`src/rtl/mdu_iterative.sv`:
```
// Iterative MIPS32 multiply/divide unit owning the architectural HI/LO registers.
// One shift-add or restoring-divide step per cycle, followed by a sign-fixup cycle.
module mdu_iterative #(
    parameter int N = 32
) (
    input  logic         clock,
    input  logic         reset,
    input  logic         start,
    input  logic [2:0]   op,
    input  logic [N-1:0] inA,
    input  logic [N-1:0] inB,
    input  logic         flush,
    output logic         busy,
    output logic         done,
    output logic [N-1:0] hi,
    output logic [N-1:0] lo
);
    localparam int CW = $clog2(N + 1);
    localparam logic [1:0] S_IDLE = 2'd0;
    localparam logic [1:0] S_RUN  = 2'd1;
    localparam logic [1:0] S_FIX  = 2'd2;

    function automatic logic [N-1:0] absval(input logic [N-1:0] v, input logic sgn);
        return (sgn && v[N-1]) ? -v : v;
    endfunction

    function automatic logic [N-1:0] neg_n(input logic [N-1:0] v, input logic n);
        return n ? -v : v;
    endfunction

    function automatic logic [2*N-1:0] neg_2n(input logic [2*N-1:0] v, input logic n);
        return n ? -v : v;
    endfunction

    // acc = {partial product, remaining multiplier bits}; the sum keeps its carry
    function automatic logic [2*N-1:0] mul_step(input logic [2*N-1:0] acc, input logic [N-1:0] mcand);
        logic [N:0] sum;
        sum = {1'b0, acc[2*N-1:N]} + (acc[0] ? {1'b0, mcand} : {(N+1){1'b0}});
        return {sum, acc[N-1:1]};
    endfunction

    // acc = {remainder, quotient}; the shifted remainder needs N+1 bits before the trial subtract
    function automatic logic [2*N-1:0] div_step(input logic [2*N-1:0] acc, input logic [N-1:0] dvsr);
        logic [N:0]     rem;
        logic [N:0]     trial;
        logic [2*N-1:0] res;
        rem   = acc[2*N-1:N-1];
        trial = rem - {1'b0, dvsr};
        if (!trial[N]) res = {trial[N-1:0], acc[N-2:0], 1'b1};
        else           res = {rem[N-1:0], acc[N-2:0], 1'b0};
        return res;
    endfunction

    logic [1:0]     state_q, state_d;
    logic [CW-1:0]  cnt_q, cnt_d;
    logic           busy_q, busy_d, done_q, done_d;
    logic [N-1:0]   hi_q, hi_d, lo_q, lo_d;
    logic [2*N-1:0] acc_q, acc_d;
    logic [N-1:0]   opd_q, opd_d, rawa_q, rawa_d;
    logic           is_div_q, is_div_d, neg_q, neg_d, rneg_q, rneg_d, dz_q, dz_d;

    logic           sgn_op;
    logic [N-1:0]   a_abs, b_abs;
    logic [2*N-1:0] prod_fix;
    logic [N-1:0]   quo_fix, rem_fix;

    assign sgn_op   = ~op[0];
    assign a_abs    = absval(inA, sgn_op);
    assign b_abs    = absval(inB, sgn_op);
    assign prod_fix = neg_2n(acc_q, neg_q);
    assign quo_fix  = neg_n(acc_q[N-1:0], neg_q);
    assign rem_fix  = neg_n(acc_q[2*N-1:N], rneg_q);

    always_comb begin
        state_d  = state_q;
        cnt_d    = cnt_q;
        busy_d   = busy_q;
        done_d   = 1'b0;
        hi_d     = hi_q;
        lo_d     = lo_q;
        acc_d    = acc_q;
        opd_d    = opd_q;
        rawa_d   = rawa_q;
        is_div_d = is_div_q;
        neg_d    = neg_q;
        rneg_d   = rneg_q;
        dz_d     = dz_q;
        case (state_q)
            S_IDLE: begin
                if (start && !flush) begin
                    case (op)
                        3'b000, 3'b001, 3'b010, 3'b011: begin
                            is_div_d = op[1];
                            neg_d    = sgn_op & (inA[N-1] ^ inB[N-1]);
                            rneg_d   = sgn_op & inA[N-1];
                            dz_d     = op[1] && (inB == '0);
                            rawa_d   = inA;
                            opd_d    = op[1] ? b_abs : a_abs;
                            acc_d    = {{N{1'b0}}, (op[1] ? a_abs : b_abs)};
                            cnt_d    = CW'(N);
                            busy_d   = 1'b1;
                            state_d  = S_RUN;
                        end
                        3'b100:  hi_d = inA;
                        3'b101:  lo_d = inA;
                        default: ;
                    endcase
                end
            end
            S_RUN: begin
                if (flush) begin
                    busy_d  = 1'b0;
                    state_d = S_IDLE;
                end else begin
                    acc_d = is_div_q ? div_step(acc_q, opd_q) : mul_step(acc_q, opd_q);
                    cnt_d = cnt_q - CW'(1);
                    if (cnt_q == CW'(1)) state_d = S_FIX;
                end
            end
            S_FIX: begin
                if (!flush) begin
                    if (!is_div_q) begin
                        hi_d = prod_fix[2*N-1:N];
                        lo_d = prod_fix[N-1:0];
                    end else if (dz_q) begin
                        hi_d = rawa_q;
                        lo_d = {N{1'b1}};
                    end else begin
                        hi_d = rem_fix;
                        lo_d = quo_fix;
                    end
                    done_d = 1'b1;
                end
                busy_d  = 1'b0;
                state_d = S_IDLE;
            end
            default: state_d = S_IDLE;
        endcase
    end

    always_ff @(posedge clock) begin
        if (reset) begin
            state_q <= S_IDLE;
            cnt_q   <= '0;
            busy_q  <= 1'b0;
            done_q  <= 1'b0;
            hi_q    <= '0;
            lo_q    <= '0;
        end else begin
            state_q <= state_d;
            cnt_q   <= cnt_d;
            busy_q  <= busy_d;
            done_q  <= done_d;
            hi_q    <= hi_d;
            lo_q    <= lo_d;
        end
    end

    always_ff @(posedge clock) begin
        acc_q    <= acc_d;
        opd_q    <= opd_d;
        rawa_q   <= rawa_d;
        is_div_q <= is_div_d;
        neg_q    <= neg_d;
        rneg_q   <= rneg_d;
        dz_q     <= dz_d;
    end

    assign busy = busy_q;
    assign done = done_q;
    assign hi   = hi_q;
    assign lo   = lo_q;
endmodule

```
`config.mk`:
```
export PLATFORM = asap7
export DESIGN_NAME = mdu_iterative
export DESIGN_NICKNAME = d
export VERILOG_FILES = /design/src/rtl/mdu_iterative.sv
export SDC_FILE = /design/constraint.sdc
export NUM_CORES = 1
export LEC_CHECK = 0
export ABC_AREA = 1
export BUFFER_PORTS_ARGS = -buffer_cell BUFx2_ASAP7_75t_R
export CORE_UTILIZATION = 25
export CORNER = WC
export DETAILED_ROUTE_END_ITERATION = 12
export REMOVE_ABC_BUFFERS = 1
export SYNTH_ARGS = -nofsm -noshare
export SYNTH_HDL_FRONTEND = slang
export SYNTH_SLANG_ARGS = --single-unit
```
`constraint.sdc`:
```
# times in ps, capacitances in fF
create_clock -name clock -period 1068 [get_ports clock]
set_clock_uncertainty 5 [all_clocks]
set_input_delay 160.2 -clock clock [delete_from_list [all_inputs] [get_ports clock]]
set_output_delay 160.2 -clock clock [all_outputs]
set_load 5 [all_outputs]
```
`asap7_excerpts/config.mk`:
```
# Some lines of asap7/config.mk
# The design's config.mk overrides what is set with ?=.
export DONT_USE_CELLS          = *x1p*_ASAP7* *xp*_ASAP7*
export DONT_USE_CELLS          += SDF* ICG*
export IO_PLACER_H             ?= M4
export IO_PLACER_V             ?= M5
export MIN_ROUTING_LAYER       ?= M2
export MIN_CLK_ROUTING_LAYER   ?= M4
export MAX_ROUTING_LAYER       ?= M7
```
`asap7_excerpts/tech.lef`:
```
# Some lines of asap7/lef/asap7_tech_1x_201209.lef
LAYER M1
  TYPE ROUTING ;
  DIRECTION VERTICAL ;
  PITCH 0.036 ;
  WIDTH 0.018 ;
END M1
LAYER M2
  TYPE ROUTING ;
  DIRECTION HORIZONTAL ;
  WIDTH 0.018 ;
  PITCH 0.045 0.036 ;
END M2
LAYER M3
  TYPE ROUTING ;
  DIRECTION VERTICAL ;
  PITCH 0.036 ;
  WIDTH 0.018 ;
END M3
LAYER M4
  TYPE ROUTING ;
  DIRECTION HORIZONTAL ;
  PITCH 0.048 ;
  WIDTH 0.024 ;
END M4
LAYER M5
  TYPE ROUTING ;
  DIRECTION VERTICAL ;
  PITCH 0.048 ;
  WIDTH 0.024 ;
END M5
LAYER M6
  TYPE ROUTING ;
  DIRECTION HORIZONTAL ;
  PITCH 0.064 ;
  WIDTH 0.032 ;
END M6
LAYER M7
  TYPE ROUTING ;
  DIRECTION VERTICAL ;
  PITCH 0.064 ;
  WIDTH 0.032 ;
  TYPE ROUTING ;
  DIRECTION VERTICAL ;
END M7
# Some lines of asap7/lef/asap7sc7p5t_28_R_1x_220121a.lef
SITE asap7sc7p5t
  CLASS CORE ;
  SIZE 0.054 BY 0.270 ;
END asap7sc7p5t
```
`asap7_excerpts/setRC.tcl`:
```
# Some lines of asap7/setRC.tcl
# Resistance in kohm and capacitance in fF, per um of wire. Final timing uses extracted values instead.
set_layer_rc -layer M2 -resistance 4.62311E-02 -capacitance 1.84542E-01
set_layer_rc -layer M3 -resistance 3.63251E-02 -capacitance 1.53955E-01
set_layer_rc -layer M4 -resistance 2.03083E-02 -capacitance 1.89434E-01
set_layer_rc -layer M5 -resistance 1.93005E-02 -capacitance 1.71593E-01
set_layer_rc -layer M6 -resistance 1.18619E-02 -capacitance 1.76146E-01
set_layer_rc -layer M7 -resistance 1.25311E-02 -capacitance 1.47030E-01
set_wire_rc -signal -resistance 3.23151E-02 -capacitance 1.73323E-01
set_wire_rc -clock -resistance 5.13971E-02 -capacitance 1.44549E-01
```
`asap7_excerpts/cells.lib`:
```
/* An excerpt, not the whole library; the values are those that the flow read. Cells: for some kinds
   of gate, the type with the most instances after synthesis of the first run. Some cells of the
   worst setup path after synthesis of the first run are included. Some of that path's arcs have
   their delay table, with only the index points near the path's slews and loads. Where several
   tables fit an arc's edges, the slowest sets its delay; tables that set no delay on this path are
   left out. All files have the units and conditions of the first. Other cells, attributes and
   tables are omitted. */
/* asap7/lib/NLDM/asap7sc7p5t_AO_RVT_SS_nldm_211120.lib.gz */
library (asap7sc7p5t_AO_RVT_SS_nldm_211120) {
  delay_model : table_lookup;
  capacitive_load_unit (1,ff);
  leakage_power_unit : "1pW";
  time_unit : "1ps";
  voltage_unit : "1V";
  input_threshold_pct_fall : 50;
  input_threshold_pct_rise : 50;
  nom_temperature : 100;
  nom_voltage : 0.63;
  output_threshold_pct_fall : 50;
  output_threshold_pct_rise : 50;
  slew_lower_threshold_pct_fall : 10;
  slew_lower_threshold_pct_rise : 10;
  slew_upper_threshold_pct_fall : 90;
  slew_upper_threshold_pct_rise : 90;
  operating_conditions (PVT_0P63V_100C) {
    process : 1;
    temperature : 100;
    voltage : 0.63;
  }
  lu_table_template (delay_template_7x7_x1) {
    variable_1 : input_net_transition;
    variable_2 : total_output_net_capacitance;
  }
  cell (AO21x1_ASAP7_75t_R) {
    area : 0.08748;
    leakage_power () {
      value : 1595.57;
    }
    pin (Y) {
      direction : output;
      function : "(A1 * A2) + (B)";
    }
    pin (A1) {
      direction : input;
      capacitance : 0.514506;
    }
    pin (A2) {
      direction : input;
      capacitance : 0.528252;
    }
    pin (B) {
      direction : input;
      capacitance : 0.529141;
    }
  }
  cell (AOI21x1_ASAP7_75t_R) {
    area : 0.11664;
    pin (Y) {
      direction : output;
      function : "(!A1 * !B) + (!A2 * !B)";
      timing () {
        related_pin : "A2";
        timing_sense : negative_unate;
        timing_type : combinational;
        cell_rise (delay_template_7x7_x1) {
          index_1 ("20, 40, 80, 160");
          index_2 ("0.36, 0.72, 1.44, 2.88, 5.76");
          values ( \
            "16.424, 18.8221, 23.4439, 32.6812, 50.951", \
            "19.9613, 22.8421, 28.1972, 37.7186, 55.9967", \
            "24.6821, 28.2825, 34.9589, 46.445, 66.3129", \
            "30.551, 35.4307, 43.721, 58.2718, 82.5245" \
          );
        }
      }
    }
    pin (A1) {
      direction : input;
      capacitance : 1.02945;
    }
    pin (A2) {
      direction : input;
      capacitance : 0.885352;
    }
    pin (B) {
      direction : input;
      capacitance : 1.06635;
    }
  }
}
/* asap7/lib/NLDM/asap7sc7p5t_INVBUF_RVT_SS_nldm_220122.lib.gz */
library (asap7sc7p5t_INVBUF_RVT_SS_nldm_211120) {
  cell (INVx1_ASAP7_75t_R) {
    area : 0.04374;
    leakage_power () {
      value : 707.158;
    }
    pin (Y) {
      direction : output;
      function : "!A";
    }
    pin (A) {
      direction : input;
      capacitance : 0.578766;
    }
  }
}
/* asap7/lib/NLDM/asap7sc7p5t_OA_RVT_SS_nldm_211120.lib.gz */
library (asap7sc7p5t_OA_RVT_SS_nldm_211120) {
  lu_table_template (delay_template_7x7_x1) {
    variable_1 : input_net_transition;
    variable_2 : total_output_net_capacitance;
  }
  cell (OAI21x1_ASAP7_75t_R) {
    area : 0.11664;
    pin (Y) {
      direction : output;
      function : "(!A1 * !A2) + (!B)";
      timing () {
        related_pin : "B";
        timing_sense : negative_unate;
        timing_type : combinational;
        when : "(!A1 * A2)";
        cell_fall (delay_template_7x7_x1) {
          index_1 ("80, 160");
          index_2 ("0.72, 1.44, 2.88");
          values ( \
            "27.8851, 33.9448, 43.7124", \
            "37.1255, 45.199, 58.4517" \
          );
        }
      }
    }
    pin (A1) {
      direction : input;
      capacitance : 1.02824;
    }
    pin (A2) {
      direction : input;
      capacitance : 0.874367;
    }
    pin (B) {
      direction : input;
      capacitance : 1.16756;
    }
  }
}
/* asap7/lib/NLDM/asap7sc7p5t_SIMPLE_RVT_SS_nldm_211120.lib.gz */
library (asap7sc7p5t_SIMPLE_RVT_SS_nldm_211120) {
  lu_table_template (delay_template_7x7_x1) {
    variable_1 : input_net_transition;
    variable_2 : total_output_net_capacitance;
  }
  cell (NAND2x1_ASAP7_75t_R) {
    area : 0.08748;
    leakage_power () {
      value : 1019.9;
    }
    pin (Y) {
      direction : output;
      function : "(!A) + (!B)";
    }
    pin (A) {
      direction : input;
      capacitance : 0.924899;
    }
    pin (B) {
      direction : input;
      capacitance : 0.924444;
    }
  }
  cell (NOR2x1_ASAP7_75t_R) {
    area : 0.08748;
    leakage_power () {
      value : 1352.53;
    }
    pin (Y) {
      direction : output;
      function : "(!A * !B)";
      timing () {
        related_pin : "B";
        timing_sense : negative_unate;
        timing_type : combinational;
        cell_fall (delay_template_7x7_x1) {
          index_1 ("40, 80");
          index_2 ("1.44, 2.88, 5.76");
          values ( \
            "25.8017, 33.9297, 48.0459", \
            "35.2207, 46.3748, 63.4005" \
          );
        }
      }
    }
    pin (A) {
      direction : input;
      capacitance : 0.940205;
    }
    pin (B) {
      direction : input;
      capacitance : 0.955654;
    }
  }
  cell (XOR2x2_ASAP7_75t_R) {
    area : 0.16038;
    pin (Y) {
      direction : output;
      function : "(A * !B) + (!A * B)";
      timing () {
        related_pin : "A";
        timing_sense : negative_unate;
        timing_type : combinational;
        when : "B";
        cell_fall (delay_template_7x7_x1) {
          index_1 ("40, 80");
          index_2 ("2.88, 5.76, 11.52");
          values ( \
            "53.4077, 61.191, 75.5377", \
            "60.7803, 68.5184, 82.8965" \
          );
        }
      }
    }
    pin (A) {
      direction : input;
      capacitance : 0.847255;
    }
    pin (B) {
      direction : input;
      capacitance : 0.901156;
    }
  }
}
```
# --- Use of the excerpt's cells after synthesis of the first run ---
synth_cell_usage:
  columns: ["lib_cell", "n", "area_um2"]
  rows:
  - ["INVx1", 377, 16.490]
  - ["NAND2x1", 371, 32.455]
  - ["NOR2x1", 362, 31.668]
  - ["AO21x1", 348, 30.443]
  - ["AOI21x1", 278, 32.426]
  - ["OAI21x1", 274, 31.959]
  - ["XOR2x2", 151, 24.217]
  - ["types not in the excerpt (37)", 1049, 148.060]
  - ["total", 3210, 347.718]

# --- Slew, load and delay along the worst setup path after synthesis of the first run ---
# OpenSTA, ideal clock, no wires.
synth_launch:
  path_kind: "reg-to-reg"
  launch_clock_arrival_ps: 0.0
synth_arcs:
  columns: ["lib_cell", "arc", "edges", "in_slew_ps", "output_load_fF", "arc_delay_ps", "out_arrival_ps"]
  rows:
  - ["DFFHQNx1", "CLK->QN", "rise->fall", 0.0, 2.99, 89.2, 89.2]
  - ["INVx1", "A->Y", "fall->rise", 56.0, 3.93, 49.2, 138.4]
  - ["NOR2x1", "B->Y", "rise->fall", 67.0, 1.92, 35.6, 174.0]
  - ["FAx1", "CI->CON", "fall->rise", 42.3, 3.69, 77.5, 251.5]
  - ["OAI21x1", "B->Y", "rise->fall", 135.5, 0.88, 36.0, 287.4]
  - ["AOI21x1", "A2->Y", "fall->rise", 40.3, 1.71, 30.0, 317.5]
  - ["NAND2x1", "B->Y", "rise->fall", 39.3, 0.88, 18.6, 336.1]
  - ["AOI21x1", "A2->Y", "fall->rise", 20.3, 1.83, 26.0, 362.1]
  - ["OAI21x1", "A2->Y", "rise->fall", 39.0, 3.01, 30.1, 392.2]
  - ["NAND2x1", "B->Y", "fall->rise", 38.4, 1.74, 30.9, 423.1]
  - ["XOR2x2", "A->Y", "rise->fall", 42.0, 3.26, 54.8, 477.9]
  - ["BUFx6f", "A->Y", "fall->fall", 27.8, 8.96, 38.0, 515.9]
  - ["AOI21x1", "A2->Y", "fall->rise", 22.4, 1.02, 21.3, 537.2]
  - ["AOI21x1", "A1->Y", "rise->fall", 32.0, 0.87, 19.8, 557.0]
  - ["OAI21x1", "A2->Y", "fall->rise", 21.3, 0.52, 17.9, 574.9]
synth_capture:
  arrival_ps: 574.9
  t_required_ps: 1033.1
  path_slack_ps: 458.2

==> results of run 1 <==
## routing by layer
metal | share of wire (%) | wire [um]
M7 | 0.18 | 20
M2 | 38 | 4160
M3 | 50 | 5470
M5 | 2.6 | 287
M4 | 9.4 | 1040
M6 | 0.027 | 3
## placed cells by master (no fill, tap or decap), types with 35 or more instances in the layout
cell and instances:
DFFHQNx1 202, OAI21x1 274, NAND2x1 371, INVx1 366
NOR2x1 362, AND3x1 85, AO21x1 348, AND2x2 123
BUFx2 160, XOR2x2 151, OA21x2 163, OR3x1 35
AOI21x1 278
## cell families (layout without fill, tap and decap cells)
family | after synthesis | in the layout | share of synthesized area (%)
AO/OA/AOI/OAI | 1137 | 1137 | 35.5
buffers and inverters | 595 | 594 | 9.73
flip-flops | 206 | 206 | 17.3
AND/OR/NAND/NOR | 1087 | 1087 | 28.9
adder cells (fa/ha/maj) | 3 | 3 | 0.155
XOR/XNOR | 182 | 182 | 8.41
## where the power goes
group / switching (mW) / total [mW] / internal [mW]
Clock: 0.0755 / 0.162 / 0.0862
Sequential: 0.0569 / 0.278 / 0.221
Combinational: 0.301 / 0.522 / 0.218
Total: 0.433 / 0.962 / 0.525
## worst max-delay path: cells and delay by family (launching register included)
family	cells	cell delay, ps
compound gates	6	185
flops	1	102
buf+inv	2	168
simple gates	5	242
fa+ha+maj	1	89
## cell type report
class | instances | area (sq um) | area share (%)
Timing Repair Buffer | 169 | 12.7 | 3.51
Clock buffer | 20 | 5.41 | 1.50
Tap cell | 343 | 10.0 | 2.77
Inverter | 399 | 18.0 | 4.99
Clock inverter | 6 | 0.846 | 0.234
Sequential cell | 206 | 60.2 | 16.7
Multi-Input combinational cell | 2409 | 254 | 70.3
## per-stage QoR
| step | util (%) | setup slack, ps | power, mW | TNS, ps | std cells |
|---|---|---|---|---|---|
| 2_1_floorplan | - | -613 | 0.731 | -52294 | 3014 |
| 3_3_place_gp | 25.7 | 272 | 0.796 | 0 | 3526 |
| 3_5_place_dp | 25.7 | 262 | 0.797 | 0 | 3526 |
| 4_1_cts | 26.2 | 256 | 0.955 | 0 | 3552 |
| 5_1_grt | 26.2 | 217 | 0.987 | 0 | 3552 |
| 6_report | 26.2 | 243 | 0.962 | 0 | 3552 |
## worst min-delay path by stage
stage                     startpoint        end  slack, ps  cells past startpoint
final                         inA[2]  rawa_q[2]         67                      2
after global routing          inA[2]  rawa_q[2]         64                      2
after CTS                     inA[2]  rawa_q[2]         60                      2
after detailed placement      lo[29]     lo[29]         85                      1
after global placement        lo[17]     lo[17]         85                      1
after floorplan                hi[7]      hi[7]         80                      1
## state kept, by name (all words and copies together) (netlist names)
signal    cells
rawa_q       32
busy          1
cnt_q         6
state_q       2
hi           32
lo           32
dz_q          1
acc_q        64
is_div_q      1
neg_q         1
opd_q        32
rneg_q        1
done          1
==> metrics.txt, run 1 <==
# TYPE chip_impl_metric gauge
chip_impl_metric{name="worst_ir_drop_vdd",unit="mV"} 1.06
chip_impl_metric{name="global_route.overflow_total",unit=""} 0
chip_impl_metric{name="design.final.nets",unit=""} 3273
chip_impl_metric{name="later_pin_clock_latency_in_the_skew_report",unit="ps"} 127
chip_impl_info{name="holdCritPathClass",value="primary input to flip-flop"} 1
chip_impl_metric{name="globalRoutem2Util",unit="%"} 19.2
chip_impl_metric{name="place_congestion",unit=""} 0.640
chip_impl_info{name="cell_with_the_most_instances_after_synthesis",value="INVx1"} 1
chip_impl_metric{name="wirelength",unit="mm"} 11.0
chip_impl_metric{name="avgViaCountPerCell",unit=""} 7.99
chip_impl_metric{name="die-area",unit="sq um"} 1540
chip_impl_metric{name="placement.cell_area",unit="sq um"} 355
chip_impl_metric{name="numClockSinks",unit=""} 206
chip_impl_metric{name="sequential_area_share_after_synthesis",unit="%"} 17.3
chip_impl_metric{name="worstPathMaxFanout",unit=""} 23
chip_impl_metric{name="drc",unit=""} 0
chip_impl_metric{name="wire_per_inst",unit="um"} 3.09
chip_impl_info{name="critical_path_class",value="flip-flop to flip-flop"} 1
chip_impl_metric{name="hold_buffers",unit=""} 0
chip_impl_info{name="start_kind",value="flip-flop"} 1
chip_impl_metric{name="synth_largest_type_area_fraction",unit="%"} 17.3
chip_impl_metric{name="clock.fmax",unit="MHz"} 1210
chip_impl_metric{name="initial_utilization",unit="%"} 25.2
chip_impl_metric{name="cellLeakagePower",unit="nW"} 4360
chip_impl_metric{name="clkTransAtPathRegs",unit="ps"} 24
chip_impl_info{name="critPathSlowestCell",value="BUFx2"} 1
chip_impl_metric{name="grt_pass1_wl",unit="mm"} 15.5
chip_impl_metric{name="post_synth_instance_area",unit="sq um"} 348
chip_impl_metric{name="floorplan_row_count",unit=""} 137
chip_impl_info{name="gr-max-usage-layer",value="M2"} 1
chip_impl_metric{name="pwr_density_cell",unit="nW/um^2"} 2670
chip_impl_info{name="cts_tree",value="done"} 1
chip_impl_metric{name="antenna_cells_inserted",unit=""} 0
chip_impl_info{name="r2r-start",value="acc_q[31]"} 1
chip_impl_metric{name="cp_slowest_stage_delay",unit="ps"} 104
chip_impl_metric{name="coreArea",unit="sq um"} 1380
chip_impl_info{name="endpoint",value="acc_q[36]"} 1
chip_impl_metric{name="use_m4",unit="%"} 1.50
chip_impl_metric{name="grt_pass1_vias",unit=""} 24480
chip_impl_metric{name="min_hold_slack",unit="ps"} 66.6
chip_impl_metric{name="worstPathArrival",unit="ps"} 915
chip_impl_metric{name="first_pass_iters",unit=""} 4
chip_impl_info{name="violations_in_the_final_reports",value="slew limit"} 1
chip_impl_info{name="cts_root_buffer",value="BUFx8"} 1
chip_impl_metric{name="ys_ff_latch",unit=""} 206
chip_impl_metric{name="clock_h_tree_levels",unit=""} 1
chip_impl_metric{name="slew_at_the_pin_closest_to_its_max_slew_limit",unit="ps"} 321
chip_impl_metric{name="syn2layout_area_growth",unit="%"} 3.79
chip_impl_metric{name="routed-via-count",unit=""} 28384
chip_impl_metric{name="ctsResizeCount",unit=""} 0
chip_impl_metric{name="fp.dieH",unit="um"} 39.3
chip_impl_metric{name="post_synth_num_cell_types",unit=""} 44
chip_impl_metric{name="overall_die_width",unit="um"} 39.3
chip_impl_info{name="timing.critical_path.to_type",value="flip-flop"} 1
chip_impl_metric{name="stdcell_area",unit="sq um"} 361
chip_impl_info{name="leading_register_cell_type_out_of_synthesis",value="DFFHQNx1"} 1
chip_impl_metric{name="post_route_cells_drive_above_1_share",unit="%"} 22.8
chip_impl_info{name="crit-reg2reg-capture",value="acc_q[36]"} 1
chip_impl_info{name="yosys-top-cells-area",value="DFFHQNx1 (17%), NAND2x1 (9.3%), AOI21x1 (9.3%)"} 1
chip_impl_metric{name="drv.max_cap_violation_count",unit=""} 0
chip_impl_metric{name="grt_start_max_net_pins",unit=""} 70
chip_impl_info{name="top_cells_by_count_synth",value="INVx1 (377), NAND2x1 (371), NOR2x1 (362), AO21x1 (348), AOI21x1 (278)"} 1
chip_impl_info{name="cp_cell_sequence",value="INVx1, NOR2x1, FAx1, OAI21x1, AOI21x1, NAND2x1, AOI21x1, OAI21x1, NAND3x1, NAND2x2, BUFx2, NAND2x1, AOI21x1, OAI21x1"} 1
chip_impl_info{name="worst_setup_path_startpoint",value="acc_q[31]"} 1
chip_impl_metric{name="postSynth.asyncResetShare",unit="%"} 0
chip_impl_metric{name="post-route-period-util",unit="%"} 77.3
chip_impl_info{name="synth.largest_area_cell",value="DFFHQNx1"} 1
chip_impl_metric{name="globalRouteTotalUtil",unit="%"} 8.25
chip_impl_metric{name="boundaryPins",unit=""} 137
chip_impl_metric{name="buffer_depth_of_the_longest_clock_path",unit=""} 3
chip_impl_metric{name="placed_wire_length_estimate",unit="mm"} 8.90
chip_impl_metric{name="worstRegToRegCells",unit=""} 14
chip_impl_metric{name="synth.yosys.warnings",unit=""} 1
chip_impl_metric{name="setup_viol",unit=""} 0
chip_impl_metric{name="finalMaxSlewViolations",unit=""} 6
chip_impl_metric{name="timing.max_slew.rel_slack",unit="%"} -0.214
chip_impl_metric{name="antenna_violating_nets_post_route",unit=""} 0
chip_impl_metric{name="rrSetupSlack",unit="ps"} 243
chip_impl_info{name="rsz0062_at_grt",value="false"} 1
chip_impl_metric{name="clock_buffers_created_by_tritoncts",unit=""} 15
chip_impl_metric{name="timing.critical_path.required",unit="ps"} 1158
chip_impl_metric{name="synth_area_per_cell",unit="sq um"} 0.108
chip_impl_info{name="status",value="complete, but fails checks"} 1
chip_impl_metric{name="netlist_instances",unit=""} 3210
chip_impl_metric{name="post-route-min-period",unit="ps"} 825
chip_impl_metric{name="initial_detailed_routing_violation_count",unit=""} 525
chip_impl_metric{name="timing.final.hold_violations",unit=""} 0
chip_impl_metric{name="post_cts.repair.setup_buffers",unit=""} 0
chip_impl_metric{name="m3_track_demand_over_resource_in_global_routing",unit="%"} 17.5
chip_impl_metric{name="nFillCells",unit=""} 6257
chip_impl_metric{name="place.port_buffers",unit=""} 136
No activity file was read; power rests on OpenSTA's default activity.
==> run 2, diff against run 1 <==
Clock period 1068 ps to 670 ps, I/O delays scaled along.
==> metrics.txt, run 2 (synthesis results as in run 1) <==
# TYPE chip_impl_metric gauge
chip_impl_metric{name="m4_wirelength",unit="mm"} 1.06
chip_impl_metric{name="clkPwrFrac",unit="%"} 15.7
chip_impl_metric{name="numClockSinks",unit=""} 206
chip_impl_info{name="r2r-start",value="acc_q[0]"} 1
chip_impl_metric{name="first_pass_iters",unit=""} 4
chip_impl_info{name="status",value="completed"} 1
chip_impl_metric{name="initial_detailed_routing_violation_count",unit=""} 436
chip_impl_metric{name="postLayoutSetupSlackWorst",unit="ps"} 18.7
chip_impl_metric{name="p_int",unit="uW"} 850
chip_impl_info{name="cts_tree",value="done"} 1
chip_impl_metric{name="largest_register_ffs",unit=""} 64
chip_impl_metric{name="finalMaxSlewViolations",unit=""} 0
chip_impl_metric{name="clock_h_tree_levels",unit=""} 1
chip_impl_metric{name="hold_buffers",unit=""} 0
chip_impl_metric{name="drv.max_cap_violation_count",unit=""} 0
chip_impl_metric{name="globalRouteTotalUtil",unit="%"} 8.36
chip_impl_metric{name="clock.fmax",unit="MHz"} 1540
chip_impl_metric{name="grt_pass1_vias",unit=""} 24891
chip_impl_info{name="start_kind",value="flip-flop"} 1
chip_impl_metric{name="antenna_cells_inserted",unit=""} 0
chip_impl_metric{name="rrSetupSlack",unit="ps"} 19
chip_impl_metric{name="pwr_density_cell",unit="nW/um^2"} 4150
chip_impl_metric{name="post-route-period-util",unit="%"} 97.2
chip_impl_metric{name="slew_at_the_pin_closest_to_its_max_slew_limit",unit="ps"} 256
chip_impl_metric{name="grt_pass1_wl",unit="mm"} 15.7
chip_impl_metric{name="coreArea",unit="sq um"} 1380
chip_impl_info{name="holdPathEnd",value="rawa_q[20]"} 1
chip_impl_metric{name="later_pin_clock_latency_in_the_skew_report",unit="ps"} 123
chip_impl_metric{name="seq_power_share",unit="%"} 25.9
chip_impl_metric{name="global_route.overflow_total",unit=""} 0
chip_impl_metric{name="buffer_depth_of_the_longest_clock_path",unit=""} 3
chip_impl_info{name="crit-reg2reg-capture",value="hi[22]"} 1
chip_impl_metric{name="placed_wire_length_estimate",unit="mm"} 9.25
chip_impl_metric{name="worstRegToRegCells",unit=""} 12
chip_impl_metric{name="antenna_violating_nets_post_route",unit=""} 0
chip_impl_metric{name="hold_path_depth",unit=""} 2
chip_impl_metric{name="die-area",unit="sq um"} 1540
chip_impl_metric{name="post-route-min-period",unit="ps"} 651
chip_impl_metric{name="place_congestion",unit=""} 0.639
chip_impl_info{name="largest-register",value="acc_q"} 1
chip_impl_metric{name="grt_start_max_net_pins",unit=""} 57
chip_impl_metric{name="post_route_cells_drive_above_1_share",unit="%"} 26.1
chip_impl_metric{name="avgViaCountPerCell",unit=""} 7.81
chip_impl_metric{name="drc",unit=""} 0
chip_impl_metric{name="wl_m2",unit="mm"} 4.22
chip_impl_metric{name="totalPowerFinal",unit="mW"} 1.55
chip_impl_metric{name="wire_per_inst",unit="um"} 3.00
chip_impl_metric{name="switching_power_of_the_nets",unit="uW"} 693
chip_impl_metric{name="worstPathMaxFanout",unit=""} 6
chip_impl_metric{name="clock_buffers_created_by_tritoncts",unit=""} 15
chip_impl_metric{name="dr_wl_m3",unit="mm"} 5.58
chip_impl_info{name="mostFrequentLayoutCell",value="NAND2x1"} 1
chip_impl_metric{name="timing.max_slew.rel_slack",unit="%"} 19.9
chip_impl_metric{name="comb_power_share",unit="%"} 58.4
chip_impl_info{name="rsz0062_at_grt",value="false"} 1
chip_impl_metric{name="worst_ir_drop_vdd",unit="mV"} 1.76
chip_impl_metric{name="clkTransAtPathRegs",unit="ps"} 24
chip_impl_metric{name="floorplan_row_count",unit=""} 137
chip_impl_metric{name="cellLeakagePower",unit="nW"} 4600
chip_impl_metric{name="dpl_worst_slack",unit="ps"} 11.0
chip_impl_metric{name="worstPathArrival",unit="ps"} 744
chip_impl_info{name="worst_hold_startpoint",value="inA[20]"} 1
chip_impl_metric{name="power.switching_fraction",unit="%"} 44.8
chip_impl_info{name="timing.critical_path.to_type",value="flip-flop"} 1
chip_impl_info{name="holdCritPathClass",value="primary input to flip-flop"} 1
chip_impl_info{name="critical_path_class",value="flip-flop to flip-flop"} 1
chip_impl_info{name="cts_root_buffer",value="BUFx8"} 1
chip_impl_metric{name="overall_die_width",unit="um"} 39.3
chip_impl_metric{name="timing.final.hold_violations",unit=""} 0
chip_impl_metric{name="timing.critical_path.required",unit="ps"} 763
chip_impl_metric{name="wirelength",unit="mm"} 11.1
chip_impl_metric{name="design.final.nets",unit=""} 3419
chip_impl_metric{name="syn2layout_area_growth",unit="%"} 7.14
chip_impl_metric{name="place.port_buffers",unit=""} 136
chip_impl_metric{name="initial_utilization",unit="%"} 25.2
chip_impl_metric{name="fp.dieH",unit="um"} 39.3
chip_impl_metric{name="routed-via-count",unit=""} 28884
chip_impl_info{name="final_cell_mix",value="NAND2x1 (371), INVx1 (366), NOR2x1 (362)"} 1
chip_impl_metric{name="boundaryPins",unit=""} 137
chip_impl_metric{name="nFillCells",unit=""} 6321
chip_impl_metric{name="setup_viol",unit=""} 0
==> run 2: how the worst max path moves through the flow <==
stage,from,end,slack (ps),cells after the start
floorplan,is_div_q,acc_q[11],-1011,5
global placement,acc_q[0],acc_q[57],19,13
detailed placement,acc_q[0],acc_q[57],11,14
CTS,acc_q[0],acc_q[58],0.9,16
global route,acc_q[0],acc_q[57],0.2,14
finish,acc_q[0],hi[22],19,12
==> run 2: power by group through the flow <==
stage / logic (mW) / registers (mW) / clock network (mW)
after floorplan: 0.722 / 0.440 / 0
after global placement: 0.888 / 0.409 / 0
after detailed placement: 0.890 / 0.409 / 0
after CTS: 0.893 / 0.400 / 0.244
after global routing: 0.937 / 0.402 / 0.253
final: 0.903 / 0.401 / 0.243
==> run 2: worst max-delay path, stage by stage, from the launching register on <==
cell	delay [ps]
DFFHQNx3	124
BUFx2	46
AND3x2	43
NAND2x2	34
INVx1	26
NAND2x1	52
NOR3x1	47
AOI21x1	74
NOR3x1	52
AO21x1	44
OAI21x1	29
NAND2x1	20
AOI21x1	22
==> run 2: layout make-up <==
type	count	area (sq um)	share of cell area, %
flip-flops and latches	206	60.2	16.1
inverters	399	18.0	4.84
multi-input cells	2409	254	68.1
clock inverters	6	0.991	0.266
clock buffers	19	4.97	1.33
well taps	343	10.0	2.68
repair buffers	315	24.6	6.59
==> run 2: metal layers <==
| metal | share of wire (%) | global-route usage [%] |
|---|---|---|
| M7 | 0.072 | 0.0541 |
| M6 | 0.054 | 0.00401 |
| M5 | 1.9 | 1.07 |
| M4 | 9.6 | 1.60 |
| M3 | 50 | 17.9 |
| M2 | 38 | 19.7 |
==> run 2: timing repair <==
item                                    4_1_cts  5_1_grt
endpoints found under the setup margin        1       10
pin swaps                                     0        4
hold endpoints to repair                      0        0
gates resized for setup                       1        3
setup buffers                                 0        4
==> run 2: per-stage QoR <==
step | cell area [sq um] | hold WS, ps | setup TNS (ps) | std cells | util, %
2_1_floorplan | 332 | 79.8 | -105903 | 3014 | -
3_3_place_gp | 366 | 85.3 | 0 | 3668 | 26.6
3_5_place_dp | 366 | 85.2 | 0 | 3668 | 26.6
4_1_cts | 372 | 4.54 | 0 | 3693 | 27.0
5_1_grt | 373 | 5.64 | 0 | 3697 | 27.0
6_report | 373 | 10.3 | 0 | 3697 | 27.0
==> run 3, diff against run 2 <==
Settings changed: BUFFER_PORTS_ARGS -buffer_cell BUFx2_ASAP7_75t_R to not set, DONT_BUFFER_PORTS set to 1.
==> metrics.txt, run 3 (synthesis results as in run 1) <==
# TYPE chip_impl_metric gauge
chip_impl_info{name="status",value="completed"} 1
chip_impl_metric{name="boundaryPins",unit=""} 137
chip_impl_metric{name="slew_at_the_pin_closest_to_its_max_slew_limit",unit="ps"} 252
chip_impl_metric{name="seq_power_share",unit="%"} 26.3
chip_impl_metric{name="antenna_violating_nets_post_route",unit=""} 0
chip_impl_metric{name="grt_start_max_net_pins",unit=""} 58
chip_impl_metric{name="avgViaCountPerCell",unit=""} 8.00
chip_impl_metric{name="switching_power_of_the_nets",unit="uW"} 681
chip_impl_metric{name="worstPathArrival",unit="ps"} 732
chip_impl_metric{name="placed_cell_count",unit=""} 3520
chip_impl_metric{name="dpl_worst_slack",unit="ps"} 22.7
chip_impl_metric{name="postLayoutSetupSlackWorst",unit="ps"} 22.0
chip_impl_metric{name="antenna_cells_inserted",unit=""} 0
chip_impl_metric{name="coreArea",unit="sq um"} 1380
chip_impl_info{name="mostFrequentLayoutCell",value="NAND2x1"} 1
chip_impl_metric{name="later_pin_clock_latency_in_the_skew_report",unit="ps"} 123
chip_impl_metric{name="post_route_cells_drive_above_1_share",unit="%"} 23.6
chip_impl_metric{name="worst_ir_drop_vdd",unit="mV"} 1.81
chip_impl_metric{name="floorplan_row_count",unit=""} 137
chip_impl_info{name="crit-reg2reg-capture",value="acc_q[36]"} 1
chip_impl_metric{name="place_congestion",unit=""} 0.661
chip_impl_metric{name="numClockSinks",unit=""} 206
chip_impl_metric{name="globalRouteTotalUtil",unit="%"} 8.53
chip_impl_metric{name="timing.max_slew.rel_slack",unit="%"} 21.2
chip_impl_metric{name="setup_viol",unit=""} 0
chip_impl_info{name="worst_setup_path_startpoint",value="opd_q[26]"} 1
chip_impl_metric{name="first_pass_iters",unit=""} 5
chip_impl_metric{name="buffer_depth_of_the_longest_clock_path",unit=""} 3
chip_impl_metric{name="place.port_buffers",unit=""} 0
chip_impl_metric{name="largest_register_ffs",unit=""} 64
chip_impl_metric{name="clkTransAtPathRegs",unit="ps"} 25
chip_impl_metric{name="grt_pass1_wl",unit="mm"} 15.9
chip_impl_metric{name="hold_path_depth",unit=""} 3
chip_impl_metric{name="cellLeakagePower",unit="nW"} 4420
chip_impl_metric{name="fp.dieH",unit="um"} 39.3
chip_impl_metric{name="wirelength",unit="mm"} 11.3
chip_impl_metric{name="grt_pass1_vias",unit=""} 24604
chip_impl_metric{name="initial_utilization",unit="%"} 25.2
chip_impl_metric{name="timing.final.hold_violations",unit=""} 0
chip_impl_metric{name="initial_detailed_routing_violation_count",unit=""} 433
chip_impl_info{name="holdCritPathClass",value="primary input to flip-flop"} 1
chip_impl_info{name="worst_hold_startpoint",value="inA[10]"} 1
chip_impl_metric{name="clock_h_tree_levels",unit=""} 1
chip_impl_metric{name="nFillCells",unit=""} 6264
chip_impl_metric{name="totalPowerFinal",unit="mW"} 1.55
chip_impl_metric{name="syn2layout_area_growth",unit="%"} 4.78
chip_impl_metric{name="worstRegToRegCells",unit=""} 13
chip_impl_metric{name="post-route-period-util",unit="%"} 96.7
chip_impl_metric{name="design.final.nets",unit=""} 3307
chip_impl_metric{name="drc",unit=""} 0
chip_impl_info{name="cts_tree",value="done"} 1
chip_impl_metric{name="power.switching_fraction",unit="%"} 44.0
chip_impl_metric{name="placed_wire_length_estimate",unit="mm"} 9.22
chip_impl_metric{name="rrSetupSlack",unit="ps"} 22
chip_impl_info{name="critical_path_class",value="flip-flop to flip-flop"} 1
chip_impl_metric{name="die-area",unit="sq um"} 1540
chip_impl_info{name="largest-register",value="acc_q"} 1
chip_impl_metric{name="pwr_density_cell",unit="nW/um^2"} 4240
chip_impl_info{name="gr-max-usage-layer",value="M2"} 1
chip_impl_metric{name="comb_power_share",unit="%"} 57.2
chip_impl_metric{name="clkPwrFrac",unit="%"} 16.5
chip_impl_metric{name="routed-via-count",unit=""} 28672
chip_impl_metric{name="globalRoutem2Util",unit="%"} 19.8
chip_impl_metric{name="post-route-min-period",unit="ps"} 648
chip_impl_metric{name="drv.max_cap_violation_count",unit=""} 0
chip_impl_info{name="final_cell_mix",value="NAND2x1 (371), INVx1 (366), NOR2x1 (362)"} 1
chip_impl_info{name="cts_root_buffer",value="BUFx8"} 1
chip_impl_info{name="holdPathEnd",value="hi[10]"} 1
chip_impl_info{name="rsz0062_at_grt",value="true"} 1
chip_impl_metric{name="clock.fmax",unit="MHz"} 1540
chip_impl_info{name="r2r-start",value="opd_q[26]"} 1
chip_impl_metric{name="overall_die_width",unit="um"} 39.3
chip_impl_info{name="timing.critical_path.to_type",value="flip-flop"} 1
chip_impl_metric{name="worstPathMaxFanout",unit=""} 13
chip_impl_metric{name="wire_per_inst",unit="um"} 3.16
chip_impl_metric{name="global_route.overflow_total",unit=""} 0
chip_impl_metric{name="fin_cells",unit=""} 3585
chip_impl_metric{name="p_int",unit="uW"} 861
chip_impl_metric{name="timing.critical_path.required",unit="ps"} 754
chip_impl_metric{name="m3_track_demand_over_resource_in_global_routing",unit="%"} 18.1
chip_impl_metric{name="use_m4",unit="%"} 1.73
chip_impl_metric{name="clock_buffers_created_by_tritoncts",unit=""} 14
chip_impl_info{name="start_kind",value="flip-flop"} 1
chip_impl_metric{name="finalMaxSlewViolations",unit=""} 0
==> run 3: critical path: stages, from the launching register on <==
cell      delay [ps]
DFFHQNx1         122
XOR2x2            80
NOR2x2            28
NAND2x2           31
NOR2x1            34
INVx1             24
NOR2x1            25
OAI21x1           26
NAND2x1           31
XOR2x2            84
BUFx2             55
AOI21x1           21
AOI21x1           21
OAI21x1           20
==> run 3: layout make-up <==
type | count | area, sq um | area share, %
Multi-Input combinational cell | 2409 | 254 | 69.7
Sequential cell | 206 | 60.2 | 16.5
Inverter | 399 | 18.1 | 4.95
Timing Repair Buffer | 204 | 16.3 | 4.46
Tap cell | 343 | 10.0 | 2.75
Clock buffer | 21 | 5.72 | 1.57
Clock inverter | 3 | 0.321 | 0.0880
==> run 3: what timing repair did <==
item                                    in CTS  in global routing
hold endpoints to repair                    76                  0
hold buffers                                37                  0
setup buffers                                0                  4
endpoints found under the setup margin       0                  9
==> run 3: per-stage QoR <==
stage | utilization, % | setup TNS [ps] | hold slack, ps | cell area, sq um
5_1_grt | 26.4 | -5.84 | 0.593 | 364
6_report | 26.4 | 0 | 6.97 | 364
3_3_place_gp | 25.8 | 0 | 85.0 | 355
2_1_floorplan | - | -105903 | 79.8 | 332
3_5_place_dp | 25.8 | 0 | 83.6 | 355
4_1_cts | 26.4 | 0 | 0.387 | 364
==> run 3: per-layer routing <==
| metal | routed length [um] | up-vias |
|---|---|---|
| M1 | - | 10570 |
| M2 | 4210 | 16006 |
| M3 | 5640 | 1870 |
| M4 | 1160 | 222 |
| M5 | 310 | 2 |
| M6 | 0 | 2 |
| M7 | 0 | - |
==> run 3: power groups by stage <==
stage | clock, mW | sequential [mW] | combinational (mW)
floorplan | 0 | 0.440 | 0.722
global placement | 0 | 0.413 | 0.863
detailed placement | 0 | 0.413 | 0.866
CTS | 0.257 | 0.404 | 0.874
global route | 0.265 | 0.408 | 0.917
finish | 0.256 | 0.406 | 0.885
==> run 3: how the worst max path moves through the flow <==
| stage | to | slack (ps) |
|---|---|---|
| 6_report | acc_q[36] | 22 |
| 5_1_grt | acc_q[56] | -6 |
| 4_1_cts | acc_q[56] | 6 |
| 3_5_place_dp | acc_q[58] | 23 |
| 3_3_place_gp | acc_q[56] | 27 |
| 2_1_floorplan | acc_q[11] | -1011 |
